$ cat src/rtl/ode_mem_map_pkg.sv
// Solver RAM memory-map offsets, size limits and loader state encoding.
// The CHK state exists only in builds with LOAD_CHECKSUM_EN defined.
package ode_mem_map_pkg;

    localparam int MAX_DIM = 50;
    localparam int MAX_T   = 16;
    localparam int CNT_W   = 12;

    localparam int N_P4   = 51;
    localparam int N_P1   = 900;
    localparam int M_P1   = 901;
    localparam int H_P4   = 50;
    localparam int ERR_P4 = 52;
    localparam int T_P4   = 53;
    localparam int T_P1   = 902;
    localparam int U_P1   = 50;

    typedef enum logic [3:0] {
        IDLE, HDR_N, HDR_M, HDR_H, HDR_ERR, HDR_K,
        LD_T, LD_A, LD_B, LD_X, LD_U0, LD_U,
        DONE, ERR
`ifdef LOAD_CHECKSUM_EN
        , CHK
`endif
    } load_state_t;

    function automatic logic in_range(input logic [7:0] v, input int lo, input int hi);
        return (int'(v) >= lo) && (int'(v) <= hi);
    endfunction

endpackage

$ cat src/rtl/ram_load_counter.sv
// Section word index: clears to zero, steps on each accepted word,
// flags the terminal count when the index equals the section's last index.
module ram_load_counter #(
    parameter int W = 12
) (
    input  logic         clk,
    input  logic         rst,
    input  logic         clr_i,
    input  logic         en_i,
    input  logic [W-1:0] last_i,
    output logic [W-1:0] cnt_o,
    output logic         tc_o
);

    logic [W-1:0] cnt_q, cnt_d;

    always_comb begin
        cnt_d = cnt_q;
        if (clr_i)     cnt_d = '0;
        else if (en_i) cnt_d = cnt_q + W'(1);
    end

    always_ff @(posedge clk or posedge rst) begin
        if (rst) cnt_q <= '0;
        else     cnt_q <= cnt_d;
    end

    assign cnt_o = cnt_q;
    assign tc_o  = (cnt_q == last_i);

endmodule

$ cat src/rtl/ram_stream_loader.sv
// Streams header/matrices/vectors into the four-port solver RAM; writes land one cycle after each handshake,
// no RAM-side back-pressure, in_ready only while loading. LOAD_CHECKSUM_EN adds a trailing XOR check word.
module ram_stream_loader
    import ode_mem_map_pkg::*;
#(
    parameter int DATA_WIDTH      = 64,
    parameter int ADDRESS_WIDTH_1 = 10,
    parameter int ADDRESS_WIDTH_2 = 12,
    parameter int ADDRESS_WIDTH_3 = 12,
    parameter int ADDRESS_WIDTH_4 = 7
) (
    input  logic                       clk,
    input  logic                       rst,
    input  logic                       start,
    input  logic [DATA_WIDTH-1:0]      in_data,
    input  logic                       in_valid,
    output logic                       in_ready,
    output logic [ADDRESS_WIDTH_1-1:0] address_1,
    output logic [ADDRESS_WIDTH_2-1:0] address_2,
    output logic [ADDRESS_WIDTH_3-1:0] address_3,
    output logic [ADDRESS_WIDTH_4-1:0] address_4,
    output logic [DATA_WIDTH-1:0]      data_write_1,
    output logic [DATA_WIDTH-1:0]      data_write_2,
    output logic [DATA_WIDTH-1:0]      data_write_3,
    output logic [DATA_WIDTH-1:0]      data_write_4,
    output logic                       WR_signal_1,
    output logic                       WR_signal_2,
    output logic                       WR_signal_3,
    output logic                       WR_signal_4,
    output logic                       busy,
    output logic                       done,
    output logic                       err
);

`ifdef LOAD_CHECKSUM_EN
    localparam load_state_t END_ST = CHK;
`else
    localparam load_state_t END_ST = DONE;
`endif

    load_state_t state_q, state_d;
    logic [5:0] n_q, n_d, m_q, m_d;
    logic [4:0] k_q, k_d;
    logic       err_q, err_d, done_q, done_d;
    logic [ADDRESS_WIDTH_1-1:0] addr1_q, addr1_d;
    logic [ADDRESS_WIDTH_2-1:0] addr2_q, addr2_d;
    logic [ADDRESS_WIDTH_3-1:0] addr3_q, addr3_d;
    logic [ADDRESS_WIDTH_4-1:0] addr4_q, addr4_d;
    logic [DATA_WIDTH-1:0] dat1_q, dat1_d, dat2_q, dat2_d, dat3_q, dat3_d, dat4_q, dat4_d;
    logic wr1_q, wr1_d, wr2_q, wr2_d, wr3_q, wr3_d, wr4_q, wr4_d;

    logic             active, in_ld, accept, start_ok, idx_tc;
    logic [CNT_W-1:0] idx, last_idx, n_w, m_w, k_w;

    assign in_ld = state_q inside {LD_T, LD_A, LD_B, LD_X, LD_U0, LD_U};

    always_comb begin
        active = in_ld || (state_q inside {HDR_N, HDR_M, HDR_H, HDR_ERR, HDR_K});
`ifdef LOAD_CHECKSUM_EN
        if (state_q == CHK) active = 1'b1;
`endif
    end

    assign accept   = in_valid && active;
    assign start_ok = start && (state_q inside {IDLE, DONE, ERR});
    assign n_w      = CNT_W'(n_q);
    assign m_w      = CNT_W'(m_q);
    assign k_w      = CNT_W'(k_q);

    // Section lengths are at least 1 whenever the section is entered.
    always_comb begin
        last_idx = '0;
        case (state_q)
            LD_T:    last_idx = k_w - CNT_W'(1);
            LD_A:    last_idx = n_w * n_w - CNT_W'(1);
            LD_B:    last_idx = n_w * m_w - CNT_W'(1);
            LD_X:    last_idx = n_w - CNT_W'(1);
            LD_U0:   last_idx = m_w - CNT_W'(1);
            LD_U:    last_idx = k_w * m_w - CNT_W'(1);
            default: last_idx = '0;
        endcase
    end

    ram_load_counter #(.W(CNT_W)) u_idx (
        .clk    (clk),
        .rst    (rst),
        .clr_i  (!in_ld || (accept && idx_tc)),
        .en_i   (accept),
        .last_i (last_idx),
        .cnt_o  (idx),
        .tc_o   (idx_tc)
    );

`ifdef LOAD_CHECKSUM_EN
    logic [DATA_WIDTH-1:0] sum_q;

    always_ff @(posedge clk or posedge rst) begin
        if (rst)           sum_q <= '0;
        else if (start_ok) sum_q <= '0;
        else if (accept)   sum_q <= sum_q ^ in_data;
    end
`endif

    always_comb begin
        state_d = state_q;
        n_d = n_q; m_d = m_q; k_d = k_q;
        err_d = err_q;
        addr1_d = addr1_q; addr2_d = addr2_q; addr3_d = addr3_q; addr4_d = addr4_q;
        dat1_d = dat1_q; dat2_d = dat2_q; dat3_d = dat3_q; dat4_d = dat4_q;
        wr1_d = 1'b0; wr2_d = 1'b0; wr3_d = 1'b0; wr4_d = 1'b0;
        case (state_q)
            IDLE, DONE, ERR: if (start_ok) begin state_d = HDR_N; err_d = 1'b0; end
            HDR_N: if (accept) begin
                if (in_range(in_data[7:0], 1, MAX_DIM)) begin
                    n_d = in_data[5:0]; state_d = HDR_M;
                    wr1_d = 1'b1; addr1_d = ADDRESS_WIDTH_1'(N_P1); dat1_d = in_data;
                    wr4_d = 1'b1; addr4_d = ADDRESS_WIDTH_4'(N_P4); dat4_d = in_data;
                end else begin state_d = ERR; err_d = 1'b1; end
            end
            HDR_M: if (accept) begin
                if (in_range(in_data[7:0], 0, MAX_DIM)) begin
                    m_d = in_data[5:0]; state_d = HDR_H;
                    wr1_d = 1'b1; addr1_d = ADDRESS_WIDTH_1'(M_P1); dat1_d = in_data;
                end else begin state_d = ERR; err_d = 1'b1; end
            end
            HDR_H: if (accept) begin
                state_d = HDR_ERR;
                wr4_d = 1'b1; addr4_d = ADDRESS_WIDTH_4'(H_P4); dat4_d = in_data;
            end
            HDR_ERR: if (accept) begin
                state_d = HDR_K;
                wr4_d = 1'b1; addr4_d = ADDRESS_WIDTH_4'(ERR_P4); dat4_d = in_data;
            end
            HDR_K: if (accept) begin
                if (in_range(in_data[7:0], 1, MAX_T)) begin k_d = in_data[4:0]; state_d = LD_T; end
                else begin state_d = ERR; err_d = 1'b1; end
            end
            LD_T: if (accept) begin
                wr1_d = 1'b1; addr1_d = ADDRESS_WIDTH_1'(T_P1) + ADDRESS_WIDTH_1'(idx); dat1_d = in_data;
                wr4_d = 1'b1; addr4_d = ADDRESS_WIDTH_4'(T_P4) + ADDRESS_WIDTH_4'(idx); dat4_d = in_data;
                if (idx_tc) state_d = LD_A;
            end
            LD_A: if (accept) begin
                wr2_d = 1'b1; addr2_d = ADDRESS_WIDTH_2'(idx); dat2_d = in_data;
                if (idx_tc) state_d = (m_q == '0) ? LD_X : LD_B;
            end
            LD_B: if (accept) begin
                wr3_d = 1'b1; addr3_d = ADDRESS_WIDTH_3'(idx); dat3_d = in_data;
                if (idx_tc) state_d = LD_X;
            end
            LD_X: if (accept) begin
                wr4_d = 1'b1; addr4_d = ADDRESS_WIDTH_4'(idx); dat4_d = in_data;
                if (idx_tc) state_d = (m_q == '0) ? END_ST : LD_U0;
            end
            LD_U0: if (accept) begin
                wr1_d = 1'b1; addr1_d = ADDRESS_WIDTH_1'(idx); dat1_d = in_data;
                if (idx_tc) state_d = LD_U;
            end
            LD_U: if (accept) begin
                wr1_d = 1'b1; addr1_d = ADDRESS_WIDTH_1'(U_P1) + ADDRESS_WIDTH_1'(idx); dat1_d = in_data;
                if (idx_tc) state_d = END_ST;
            end
`ifdef LOAD_CHECKSUM_EN
            CHK: if (accept) begin
                if (in_data == sum_q) state_d = DONE;
                else begin state_d = ERR; err_d = 1'b1; end
            end
`endif
            default: state_d = IDLE;
        endcase
        done_d = (state_d == DONE) && (state_q != DONE);
    end

    always_ff @(posedge clk or posedge rst) begin
        if (rst) begin
            state_q <= IDLE;
            n_q <= '0; m_q <= '0; k_q <= '0;
            err_q <= 1'b0; done_q <= 1'b0;
            addr1_q <= '0; addr2_q <= '0; addr3_q <= '0; addr4_q <= '0;
            dat1_q <= '0; dat2_q <= '0; dat3_q <= '0; dat4_q <= '0;
            wr1_q <= 1'b0; wr2_q <= 1'b0; wr3_q <= 1'b0; wr4_q <= 1'b0;
        end else begin
            state_q <= state_d;
            n_q <= n_d; m_q <= m_d; k_q <= k_d;
            err_q <= err_d; done_q <= done_d;
            addr1_q <= addr1_d; addr2_q <= addr2_d; addr3_q <= addr3_d; addr4_q <= addr4_d;
            dat1_q <= dat1_d; dat2_q <= dat2_d; dat3_q <= dat3_d; dat4_q <= dat4_d;
            wr1_q <= wr1_d; wr2_q <= wr2_d; wr3_q <= wr3_d; wr4_q <= wr4_d;
        end
    end

    assign in_ready     = active;
    assign busy         = active;
    assign done         = done_q;
    assign err          = err_q;
    assign address_1    = addr1_q;
    assign address_2    = addr2_q;
    assign address_3    = addr3_q;
    assign address_4    = addr4_q;
    assign data_write_1 = dat1_q;
    assign data_write_2 = dat2_q;
    assign data_write_3 = dat3_q;
    assign data_write_4 = dat4_q;
    assign WR_signal_1  = wr1_q;
    assign WR_signal_2  = wr2_q;
    assign WR_signal_3  = wr3_q;
    assign WR_signal_4  = wr4_q;

endmodule

$ cat config.mk
export PLATFORM = ihp-sg13g2
export DESIGN_NAME = ram_stream_loader
export DESIGN_NICKNAME = d
export VERILOG_FILES = /design/src/rtl/ode_mem_map_pkg.sv /design/src/rtl/ram_load_counter.sv /design/src/rtl/ram_stream_loader.sv
export SDC_FILE = /design/constraint.sdc
export NUM_CORES = 1
export LEC_CHECK = 0
export BUFFER_PORTS_ARGS = -buffer_cell sg13g2_buf_2
export CELL_PAD_IN_SITES_DETAIL_PLACEMENT = 2
export CELL_PAD_IN_SITES_GLOBAL_PLACEMENT = 2
export CORE_MARGIN = 35
export CORE_UTILIZATION = 41
export DETAILED_ROUTE_END_ITERATION = 16
export PLACE_DENSITY_LB_ADDON = 0.1
export SYNTH_ARGS = -nofsm -noshare
export SYNTH_HDL_FRONTEND = slang
export SYNTH_SLANG_ARGS = --single-unit
$ cat constraint.sdc
create_clock -name clk -period 11.5 [get_ports clk]
set_input_delay 2.875 -clock clk [delete_from_list [all_inputs] [get_ports clk]]
set_output_delay 2.875 -clock clk [all_outputs]
set_load 0.03 [all_outputs]
After elaboration in Yosys (flattened, before gate mapping)
Index checks and enable logic that the tools add are counted.

word-level totals
  output and inout port bits = 305
  register bits after elaboration = 336
  word-level logic and storage cells = 167

operators by class
  $add $sub $neg = 10
  muxes and demuxes = 66
  $lt $le $gt $ge = 3
  equal/unequal tests = 33
  reduce and logical (&&, ||, !) cells = 33
  multiply operators = 3

operators by type and width
  cell                                                                  count
  64-bit two-way mux                                                    5
  64-bit one-hot mux with 3 select lines                                1
  64-bit one-hot mux with 2 select lines                                1
  4-bit two-way mux                                                     21
  12-bit one-hot mux with 6 select lines                                1
  10-bit two-way mux                                                    7
  10-bit one-hot mux with 5 select lines                                1
  4-bit one-hot mux with 12 select lines                                1
  7-bit two-way mux                                                     6
  7-bit one-hot mux with 5 select lines                                 1
  4-bit == test, second input constant                                  7
  2-bit != test, second input constant                                  13
  6-bit by 6-bit multiplier with 12-bit output                          2
  12-bit two-way mux                                                    2
  12-bit by 1-bit subtractor with 12-bit output, second input constant  2
  4-bit by 3-bit == test with 1-bit output, second input constant       4
  8-bit AND reduction                                                   2
  1-bit two-way mux                                                     15
  5-bit nonzero test                                                    3
  6-bit by 1-bit subtractor with 7-bit output, second input constant    2
  12-bit by 1-bit adder with 12-bit output, second input constant       1
  12-bit == test                                                        1
  11-bit by 1-bit subtractor with 12-bit output, second input constant  1
  5-bit by 6-bit multiplier with 11-bit output                          1
  other kinds (31)                                                      47

Logic depth before layout (Yosys ltp)
Gate-level depths: netlist (run 1).

  word-level depth = 9
  mapped depth = 24

By module
Synthesis (run 1) repeated with hierarchy kept, for this count alone.

second synthesis, totals
  cell total of the unflattened synthesis = 1,909
  area total of the unflattened synthesis = 34,308.9 µm²

by module, submodules not included
  module             seq. area each (µm²)  area each (µm²)  instances  cells an instance
  ram_stream_loader  15,872.4              32,995.3         1          1,829
  ram_load_counter   587.9                 1,313.6          1          80

Least setup slack after synthesis (run 1)
Ideal clock, no wire load.

  path type = input to register
  start point = input port in_data[2]
  end point = register dat1_q[24] (netlist: data_write_1[24])
  stages on the path = 11
  data arrival time = 4.326 ns
  path slack = 7.052 ns
  required time = 11.378 ns
  path through = buf_1 nor2_1 a21oi_1 nor3_1 buf_1 nand4_1 a221oi_1 buf_1 buf_1 buf_1 mux2_1

between the ends
  word-level cells in the longest chain between the ends = 4
  elaborated cells on any way between the ends = 6

RTL lines
  element                                                                                                                                    line                      source
  from (decl)                                                                                                                                ram_stream_loader.sv:15   input logic [DATA_WIDTH-1:0] in_data,
  8-bit by 1-bit greater-or-equal comparator with 1-bit output or 8-bit by 6-bit less-or-equal comparator with 1-bit output (tied branches)  ode_mem_map_pkg.sv:28     return (int'(v) >= lo) && (int'(v) <= hi);
  1-bit logical AND                                                                                                                          ode_mem_map_pkg.sv:28
  2-bit by 1-bit != test with 1-bit output (no source line)                                                                                  -
  6-bit AND reduction (no source line) *                                                                                                     -
  to (signal assigned)                                                                                                                       ram_stream_loader.sv:187  dat1_q <= dat1_d; dat2_q <= dat2_d; dat3_q <= dat3_d; dat4_q <= dat4_d;
  to (decl)                                                                                                                                  ram_stream_loader.sv:49   logic [DATA_WIDTH-1:0] dat1_q, dat1_d, dat2_q, dat2_d, dat3_q, dat3_d, dat4_q, dat4_d;

Every way passes the cells marked *; elsewhere a longest branch is shown, timed or not.
A chain may end at the register's enable or synchronous reset.

Final worst setup path (run 1)
Ends and elaborated chain as after synthesis.

==> impl_metrics.tcl, run 1 <==
set metrics [dict create \
    cp_data_required_time_ns 11.67 \
    synth_top_area_share_pct 47.4 \
    setup_slack_ns 5.81 \
    grt_start_max_net_pins 9 \
    leakage_uw 2.91 \
    nWellTaps 0 \
    cts_hold_buf 0 \
    routed-wl-metal4_um 1370 \
    dp_hpwl_um 84500 \
    overflow 0 \
    finalCritPeriodShare_pct 49.5 \
    dp_slack_ns 5.50 \
    syn_to_final_growth_pct 16.2 \
    yosysSeqAreaShare_pct 47.4 \
    setup_tns_ns 0 \
    cts_root_buf "buf_16" \
    avgSynthCellArea_um2 17.6 \
    gp_congestion 0.602 \
    powerDensity_nw_per_um2 151 \
    finClkSkew_ns 0.0226 \
    timing.fmax_mhz 176 \
    syn_area_um2 34700 \
    ys.flop_type "dfrbpq_1" \
    status "completed" \
    wl_per_cell_um 42.9 \
    start_util_pct 41.6 \
    ir_drop_uv 2350 \
    drt_first_pass_iters 4 \
    crit_path_max_fanout 8 \
    grtUsageTotal_pct 9.96 \
    cts.clk_slew.worst_paths_ns 0.02 \
    cts_buffer_depth 3 \
    numCtsBuffers 51 \
    stdcell_count 2413 \
    syn_nets 2043 \
    finalHoldViolCount 0 \
    cts_tree "done" \
    synth_warnings 1 \
    syn_inst 1975 \
    h-tree-depth 3 \
    start_kind "input port" \
    hold_class "register to register" \
    wl_metal2_um 50600 \
    critPathKind "input port to register" \
    dr_total_vias 16101 \
    dp.cells 2356 \
    drv_cap 0 \
    n_fill_cell 5158 \
    wirelength_um 104000 \
    grt_pass1_wl_um 150000 \
    drc 0 \
    post-route-min-period_ns 5.69 \
    antenna_found_initial 0 \
    final_core_util_pct 48.3 \
    post_cts.repair.setup_buffers 0 \
    rsz0062_at_grt "false" \
    drv_fanout 0 \
    worstMarginPinSlew_ns 0.770 \
    io-pin-count 373 \
    diodes 0 \
    clock_latency_ns 0.30 \
    grt_pass1_vias 17507 \
    avgViaCountPerCell 6.67 \
    die_area_um2 130000 \
    relSlewSlack_pct 69.3 \
    cts-resized-gates 0 \
    drt_iter0_markers 815 \
    synth_cell_types 37 \
    metal3WireLength_um 51700 \
    die_width_um 361 \
    num_rows 76 \
    finalSetupViolations 0 \
    synth_top_cell_by_area "dfrbpq_1" \
    critical_path_arrival_ns 5.86 \
    slew_viol_final 0 \
    cts.sinks 336 \
    end_kind "register" \
    drtAntennaViolNets 0 \
    ys_ff_latch 336 \
    die_h_um 361 \
    drive_above_1_share_pct 18.6 \
    totalPowerFinal_uw 6110 \
    portBuffers 372 \
    nets 2477 \
    synth_area_leaders "dfrbpq_1 47%, mux2_1 16%, o21ai_1 4.1%" \
    core_area_um2 83400 \
]
==> state kept, by name, indices dropped and copies added (netlist names) <==
signal,count
n_q,6
address_3,12
data_write_2,64
data_write_1,64
WR_signal_3,1
WR_signal_2,1
address_1,10
data_write_3,64
m_q,6
WR_signal_4,1
state_q,4
k_q,5
u_idx.cnt_o,12
address_2,12
data_write_4,64
WR_signal_1,1
err,1
address_4,7
done,1
==> layer usage <==
metal | up-vias | track usage [%] | share of wire (%)
Metal5 | - | 0 | 0.024
Metal4 | 7 | 0 | 1.3
Metal3 | 201 | 17.9 | 50
Metal2 | 7940 | 22.3 | 49
Metal1 | 7953 | - | -
==> power breakdown <==
part | switching [uW] | total [uW] | internal [uW]
Combinational | 1620 | 2590 | 962
Sequential | 202 | 2440 | 2230
Clock | 365 | 1090 | 720
Total | 2190 | 6110 | 3920
==> stage by stage <==
stage / hold WS (ns) / cell area, um^2
detailed placement: 0.276 / 37700
CTS: 0.288 / 40300
global route: 0.295 / 40300
global placement: 0.273 / 37700
floorplan: 0.352 / 34700
finish: 0.286 / 40300
==> Yosys cell counts, types with 7 or more instances <==
cell type and count:
buf_2 30, dfrbpq_1 336, xor2_1 28, nand3b_1 7
nand2_1 176, nor2_1 131, xnor2_1 92, inv_1 41
nor4_1 12, nor3_1 38, a21o_1 26, or2_1 23
buf_8 11, nand4_1 13, o21ai_1 158, mux2_1 308
a221oi_1 41, a21oi_1 102, nand3_1 47, and2_1 39
nand2b_1 41, buf_1 162, a22oi_1 41, buf_4 12
and3_1 8, nor2b_1 13, nor2_2 12
==> critical path: stages <==
cell	delay, ns
buf_2	0.06
nor2_1	0.07
a21oi_1	0.11
nor3_1	0.39
nand4_1	0.25
a221oi_1	0.69
buf_1	0.28
buf_1	0.24
buf_1	0.25
buf_1	0.24
buf_1	0.21
mux2_1	0.19
==> path summary, 6_finish.rpt <==
path                              start                to  slack (ns)  depth (start not counted)
setup / recovery             in_data[2]  data_write_1[24]        5.81                         12
hold / removal             address_3[8]      address_3[8]        0.29                          2
setup reg to reg                 m_q[2]   u_idx.cnt_o[11]        7.31                         19
hold reg to reg            address_3[8]      address_3[8]        0.29                          2
max in group asynchronous           rst  data_write_2[35]        7.36                          7
min in group asynchronous           rst  data_write_1[62]        3.09                          3
==> cells by family after synthesis <==
kind of cell	count (synthesis)	share of synthesized area, %
simple gates	583	14.3
buf+inv	259	6.35
flops	336	47.4
compound gates	369	10.8
xor+xnor	120	5.02
mux	308	16.1
==> layout make-up <==
type / instances / area, um^2 / share of cell area (%)
sequential: 336 / 16500 / 40.8
multi-input combinational: 1380 / 16000 / 39.8
timing repair buffer: 598 / 5020 / 12.4
clock buffer: 57 / 2590 / 6.41
inverter: 42 / 230 / 0.571
==> layout by cell type (no fill, tap or decap), drive strengths merged, types with 39 or more instances in the layout <==
cell      n
nand3    47
a21oi   103
buf     655
inv      42
and2     39
dfrbpq  336
o21ai   158
nand2b   41
nor3     39
mux2    308
a22oi    41
xnor2    92
nand2   180
nor2    143
a221oi   41
Power figures use the tool's default switching activity.
==> run 2, diff against run 1 <==
CORE_UTILIZATION = 38   (was 41)
clock period = 5.9 ns   (was 11.5 ns; I/O delays follow)
==> impl_metrics.tcl, run 2 (same netlist as run 1, synthesis figures left out) <==
set metrics [dict create \
    cpPeakStageDelay_ns 0.34 \
    start_util_pct 38.5 \
    worstMarginPinSlew_ns 0.928 \
    grt_start_max_net_pins 9 \
    cts-resized-gates 0 \
    drt_iter0_markers 931 \
    critical_path_arrival_ns 4.26 \
    h-tree-depth 3 \
    drt_first_pass_iters 5 \
    crit_path_max_fanout 8 \
    portBuffers 372 \
    syn_to_final_growth_pct 16.3 \
    start_kind "register" \
    layout_commonest_cell "buf_2" \
    nWellTaps 0 \
    numCtsBuffers 51 \
    cts.clk_slew.worst_paths_ns 0.03 \
    grt_pass1_vias 17355 \
    cp_slowest_cell "xor2_1" \
    cp_data_required_time_ns 6.05 \
    end_kind "register" \
    stdcell_area_um2 40400 \
    setup_tns_ns 0 \
    avgViaCountPerCell 6.73 \
    hold_class "register to register" \
    layout_common_cells "376 x buf_2, 336 x dfrbpq_1, 308 x mux2_1, 225 x buf_1, 176 x nand2_1" \
    num_rows 79 \
    cp_cell_sequence "buf_1 -> nand2_1 -> xor2_1 -> mux2_1 -> a221oi_1 -> and2_1 -> xnor2_1 -> a22oi_1 -> nand3_1 -> a21o_1 -> a21oi_1 -> nor4_1 -> xnor2_1 -> nor4_2 -> a21o_1 -> buf_1 -> nor2_1" \
    cts_hold_buf 0 \
    rsz0062_at_grt "false" \
    crit_family "simple AND/OR/NAND/NOR gates" \
    dp_hpwl_um 84700 \
    grt_pass1_wl_um 147000 \
    clock_latency_ns 0.29 \
    antenna_found_initial 0 \
    leakage_uw 3.32 \
    powerDensity_nw_per_um2 294 \
    relSlewSlack_pct 63.0 \
    cts.sinks 336 \
    nets 2480 \
    cts_buffer_depth 3 \
    finalCritPeriodShare_pct 69.6 \
    post_cts.repair.setup_buffers 0 \
    finalHoldViolCount 0 \
    dr_total_vias 16252 \
    place_area_um2 37800 \
    grtUsageTotal_pct 9.32 \
    diodes 0 \
    status "completed" \
    wl_per_cell_um 42.6 \
    drc 0 \
    finalSetupViolations 0 \
    drtAntennaViolNets 0 \
    metal3WireLength_um 45000 \
    finClkSkew_ns 0.00961 \
    wl_metal2_um 55500 \
    cts_root_buf "buf_16" \
    drv_fanout 0 \
    io-pin-count 373 \
    post-route-min-period_ns 4.11 \
    timing.critical_path.buf_inv 2 \
    gp_congestion 0.570 \
    critPathKind "register to register" \
    die_width_um 372 \
    drive_above_1_share_pct 18.8 \
    cts_tree "done" \
    routed-wl-metal4_um 2180 \
    die_area_um2 139000 \
    drv_cap 0 \
    die_h_um 372 \
    ir_drop_uv 5820 \
    slew_viol_final 0 \
    whs_ns 0.286 \
    overflow 0 \
    core_area_um2 90200 \
    timing.fmax_mhz 243 \
    totalPowerFinal_uw 11900 \
    wirelength_um 103000 \
]
==> run 2: cell count changes in the layout (fill, tap and decap cells not counted) <==
cell,delta
buf_1,-1
inv_2,+1
buf_2,+4
inv_1,-1
==> run 2: through the flow <==
step	setup WS [ns]	util [%]	instances
finish	1.79	44.8	2416
floorplan	1.36	-	1975
global route	1.38	44.8	2416
global placement	1.89	41.9	2359
CTS	1.83	44.8	2416
detailed placement	1.77	41.9	2359
==> run 2: path summary, 6_finish.rpt <==
path	start	endpoint	slack [ns]	cells after the start
worst max-delay path	m_q[4]	u_idx.cnt_o[11]	1.79	17
max in group asynchronous	rst	data_write_3[30]	3.17	7
worst max register to register	m_q[4]	u_idx.cnt_o[11]	1.79	17
worst min-delay path	address_3[0]	address_3[0]	0.29	2
min in group asynchronous	rst	data_write_4[60]	1.66	3
worst min register to register	address_3[0]	address_3[0]	0.29	2
==> run 2: power by group <==
group | internal [uW] | switching, uW | total [uW]
clock network | 1400 | 701 | 2110
logic | 1880 | 3160 | 5040
registers | 4350 | 355 | 4710
==> run 2: routing by layer <==
metal | part of all wire (%) | global-route usage (%) | vias up
Metal1 | - | - | 7969
Metal2 | 54 | 23.4 | 7978
Metal3 | 44 | 14.6 | 296
Metal4 | 2.1 | 0.118 | 9
Metal5 | 0.085 | 0 | -
==> run 2: cell type report <==
type                    instances  area, um^2
fillers                      5747       49800
flip-flops and latches        336       16500
multi-input cells            1380       16000
repair buffers                601        5040
clock buffers                  57        2590
inverters                      42         232
==> run 2: worst reg2reg max path: stages, from the launching register on <==
cell and delay, ns:
dfrbpq_1 0.26, buf_1 0.29, nand2_1 0.29, xor2_1 0.34
mux2_1 0.23, a221oi_1 0.22, and2_1 0.22, xnor2_1 0.13
a22oi_1 0.12, nand3_1 0.29, a21o_1 0.19, a21oi_1 0.20
nor4_1 0.12, xnor2_1 0.14, nor4_2 0.34, a21o_1 0.27
buf_1 0.24, nor2_1 0.08
==> run 3, diff against run 2 <==
clock period = 3.8 ns   (was 5.9 ns; I/O delays follow)
==> impl_metrics.tcl, run 3 (same netlist as run 1, synthesis figures left out) <==
set metrics [dict create \
    reg2reg_to "u_idx.cnt_o[5]" \
    worstMarginPinSlew_ns 0.941 \
    dp_hpwl_um 86000 \
    finalHoldViolCount 0 \
    start_kind "register" \
    die_h_um 372 \
    drtAntennaViolNets 0 \
    layout_commonest_cell "buf_2" \
    top_layer "Metal4" \
    diodes 0 \
    h-tree-depth 3 \
    overflow 0 \
    cpPeakStageDelay_ns 0.29 \
    grt_start_max_net_pins 9 \
    grt_pass1_vias 17566 \
    metal3WireLength_um 45500 \
    leakage_uw 3.31 \
    avgViaCountPerCell 6.66 \
    grtUsageTotal_pct 9.48 \
    layout_common_cells "394 x buf_2, 336 x dfrbpq_1, 308 x mux2_1, 225 x buf_1, 176 x nand2_1" \
    die_area_um2 139000 \
    cts_hold_buf 0 \
    min_path_cells 2 \
    antenna_found_initial 0 \
    cts_root_buf "buf_16" \
    min_from "address_3[9]" \
    setup_tns_ns 0 \
    post-route-min-period_ns 3.51 \
    cts.clk_slew.worst_paths_ns 0.03 \
    dp_slack_ns 0.283 \
    dp.cells 2384 \
    drv_cap 0 \
    cts.sinks 336 \
    critPathMostFrequentCell "xnor2_1" \
    grt_pass1_wl_um 149000 \
    setup_slack_ns 0.285 \
    drc 0 \
    slew_viol_final 0 \
    timing.fmax_mhz 285 \
    num_rows 79 \
    nWellTaps 0 \
    nets 2507 \
    finalSetupViolations 0 \
    r2r_cells 17 \
    finClkSkew_ns 0.0107 \
    drv_fanout 0 \
    critPathKind "register to register" \
    hold_class "register to register" \
    powerDensity_nw_per_um2 455 \
    cp_data_required_time_ns 3.96 \
    wl_metal2_um 58000 \
    stdcell_count 2443 \
    numCtsBuffers 51 \
    cts_tree "done" \
    cp_slowest_cell "nand3_1" \
    wl_per_cell_um 42.9 \
    timing.rr.start "m_q[2]" \
    clock_latency_ns 0.29 \
    syn_to_final_growth_pct 17.2 \
    core_area_um2 90200 \
    gp_congestion 0.580 \
    relSlewSlack_pct 62.5 \
    routed-wl-metal4_um 1330 \
    cp_cell_sequence "buf_1 -> nand2_1 -> xnor2_1 -> xnor2_1 -> xnor2_1 -> mux2_1 -> and3_1 -> or3_1 -> nand3_1 -> a21o_1 -> a22oi_1 -> a221oi_1 -> xnor2_1 -> nor3_2 -> a21o_1 -> buf_2 -> nor2_2" \
    dr_total_vias 16276 \
    rsz0062_at_grt "false" \
    wirelength_um 105000 \
    die_width_um 372 \
    drt_first_pass_iters 4 \
    start_util_pct 38.5 \
    hold_end "address_3[9]" \
    drive_above_1_share_pct 19.7 \
    drt_iter0_markers 784 \
    crit_path_max_fanout 8 \
    reg2reg_slack_ns 0.29 \
    end_kind "register" \
    whs_ns 0.278 \
    portBuffers 372 \
    critical_path_arrival_ns 3.68 \
    io-pin-count 373 \
    ir_drop_uv 16700 \
    status "completed" \
    finalCritPeriodShare_pct 92.5 \
    cts-resized-gates 0 \
    cts_buffer_depth 3 \
]
-- run 3: cell types whose count changed in the layout (fill, tap and decap cells not counted), sizes merged --
cell,delta
buf,+27
-- run 3: final cells by class --
type | instances | area [um^2]
fillers | 5700 | 49500
inverters | 42 | 236
flip-flops and latches | 336 | 16500
clock buffers | 57 | 2590
repair buffers | 628 | 5370
multi-input cells | 1380 | 16000
-- run 3: critical path, delay by kind of cell, from the launching register on --
family	cells	cell delay, ns
AND/OR/NAND/NOR	6	1.10
XOR/XNOR	4	0.78
AO/OA/AOI/OAI	4	0.71
buffers and inverters	2	0.36
flip-flops	1	0.21
multiplexers	1	0.21
-- run 3: how the worst max path moves through the flow --
stage / from / to / slack, ns / cells after the start
finish: m_q[2] / u_idx.cnt_o[5] / 0.29 / 17
global route: m_q[1] / u_idx.cnt_o[11] / 0.02 / 20
CTS: m_q[1] / u_idx.cnt_o[11] / 0.23 / 19
detailed placement: m_q[1] / u_idx.cnt_o[11] / 0.28 / 19
global placement: m_q[5] / u_idx.cnt_o[11] / 0.38 / 18
floorplan: m_q[3] / u_idx.cnt_o[5] / 1.04 / 22
-- run 3: repair_timing --
| action | 4_1_cts | 5_1_grt |
|---|---|---|
| hold endpoints to repair | 0 | 0 |
| setup buffers | 0 | 2 |
| endpoints found under the setup margin | 0 | 8 |
-- run 3: routing by layer --
layer | vias to the layer above | track usage (%)
Metal5 | - | 0
Metal4 | 0 | 0.139
Metal3 | 206 | 14.8
Metal2 | 8063 | 23.8
Metal1 | 8007 | -
-- run 3: stage by stage --
step	util (%)	instance area (um^2)	total power, uW
after global routing	45.1	40700	19400
after CTS	45.1	40700	18600
after detailed placement	42.2	38100	15200
final	45.1	40700	18500
after floorplan	-	34700	12600
after global placement	42.2	38100	15100
-- run 3: power breakdown --
group / internal (uW) / switching (uW)
logic: 3000 / 4930
clock network: 2180 / 1120
registers: 6760 / 549
total: 11900 / 6600
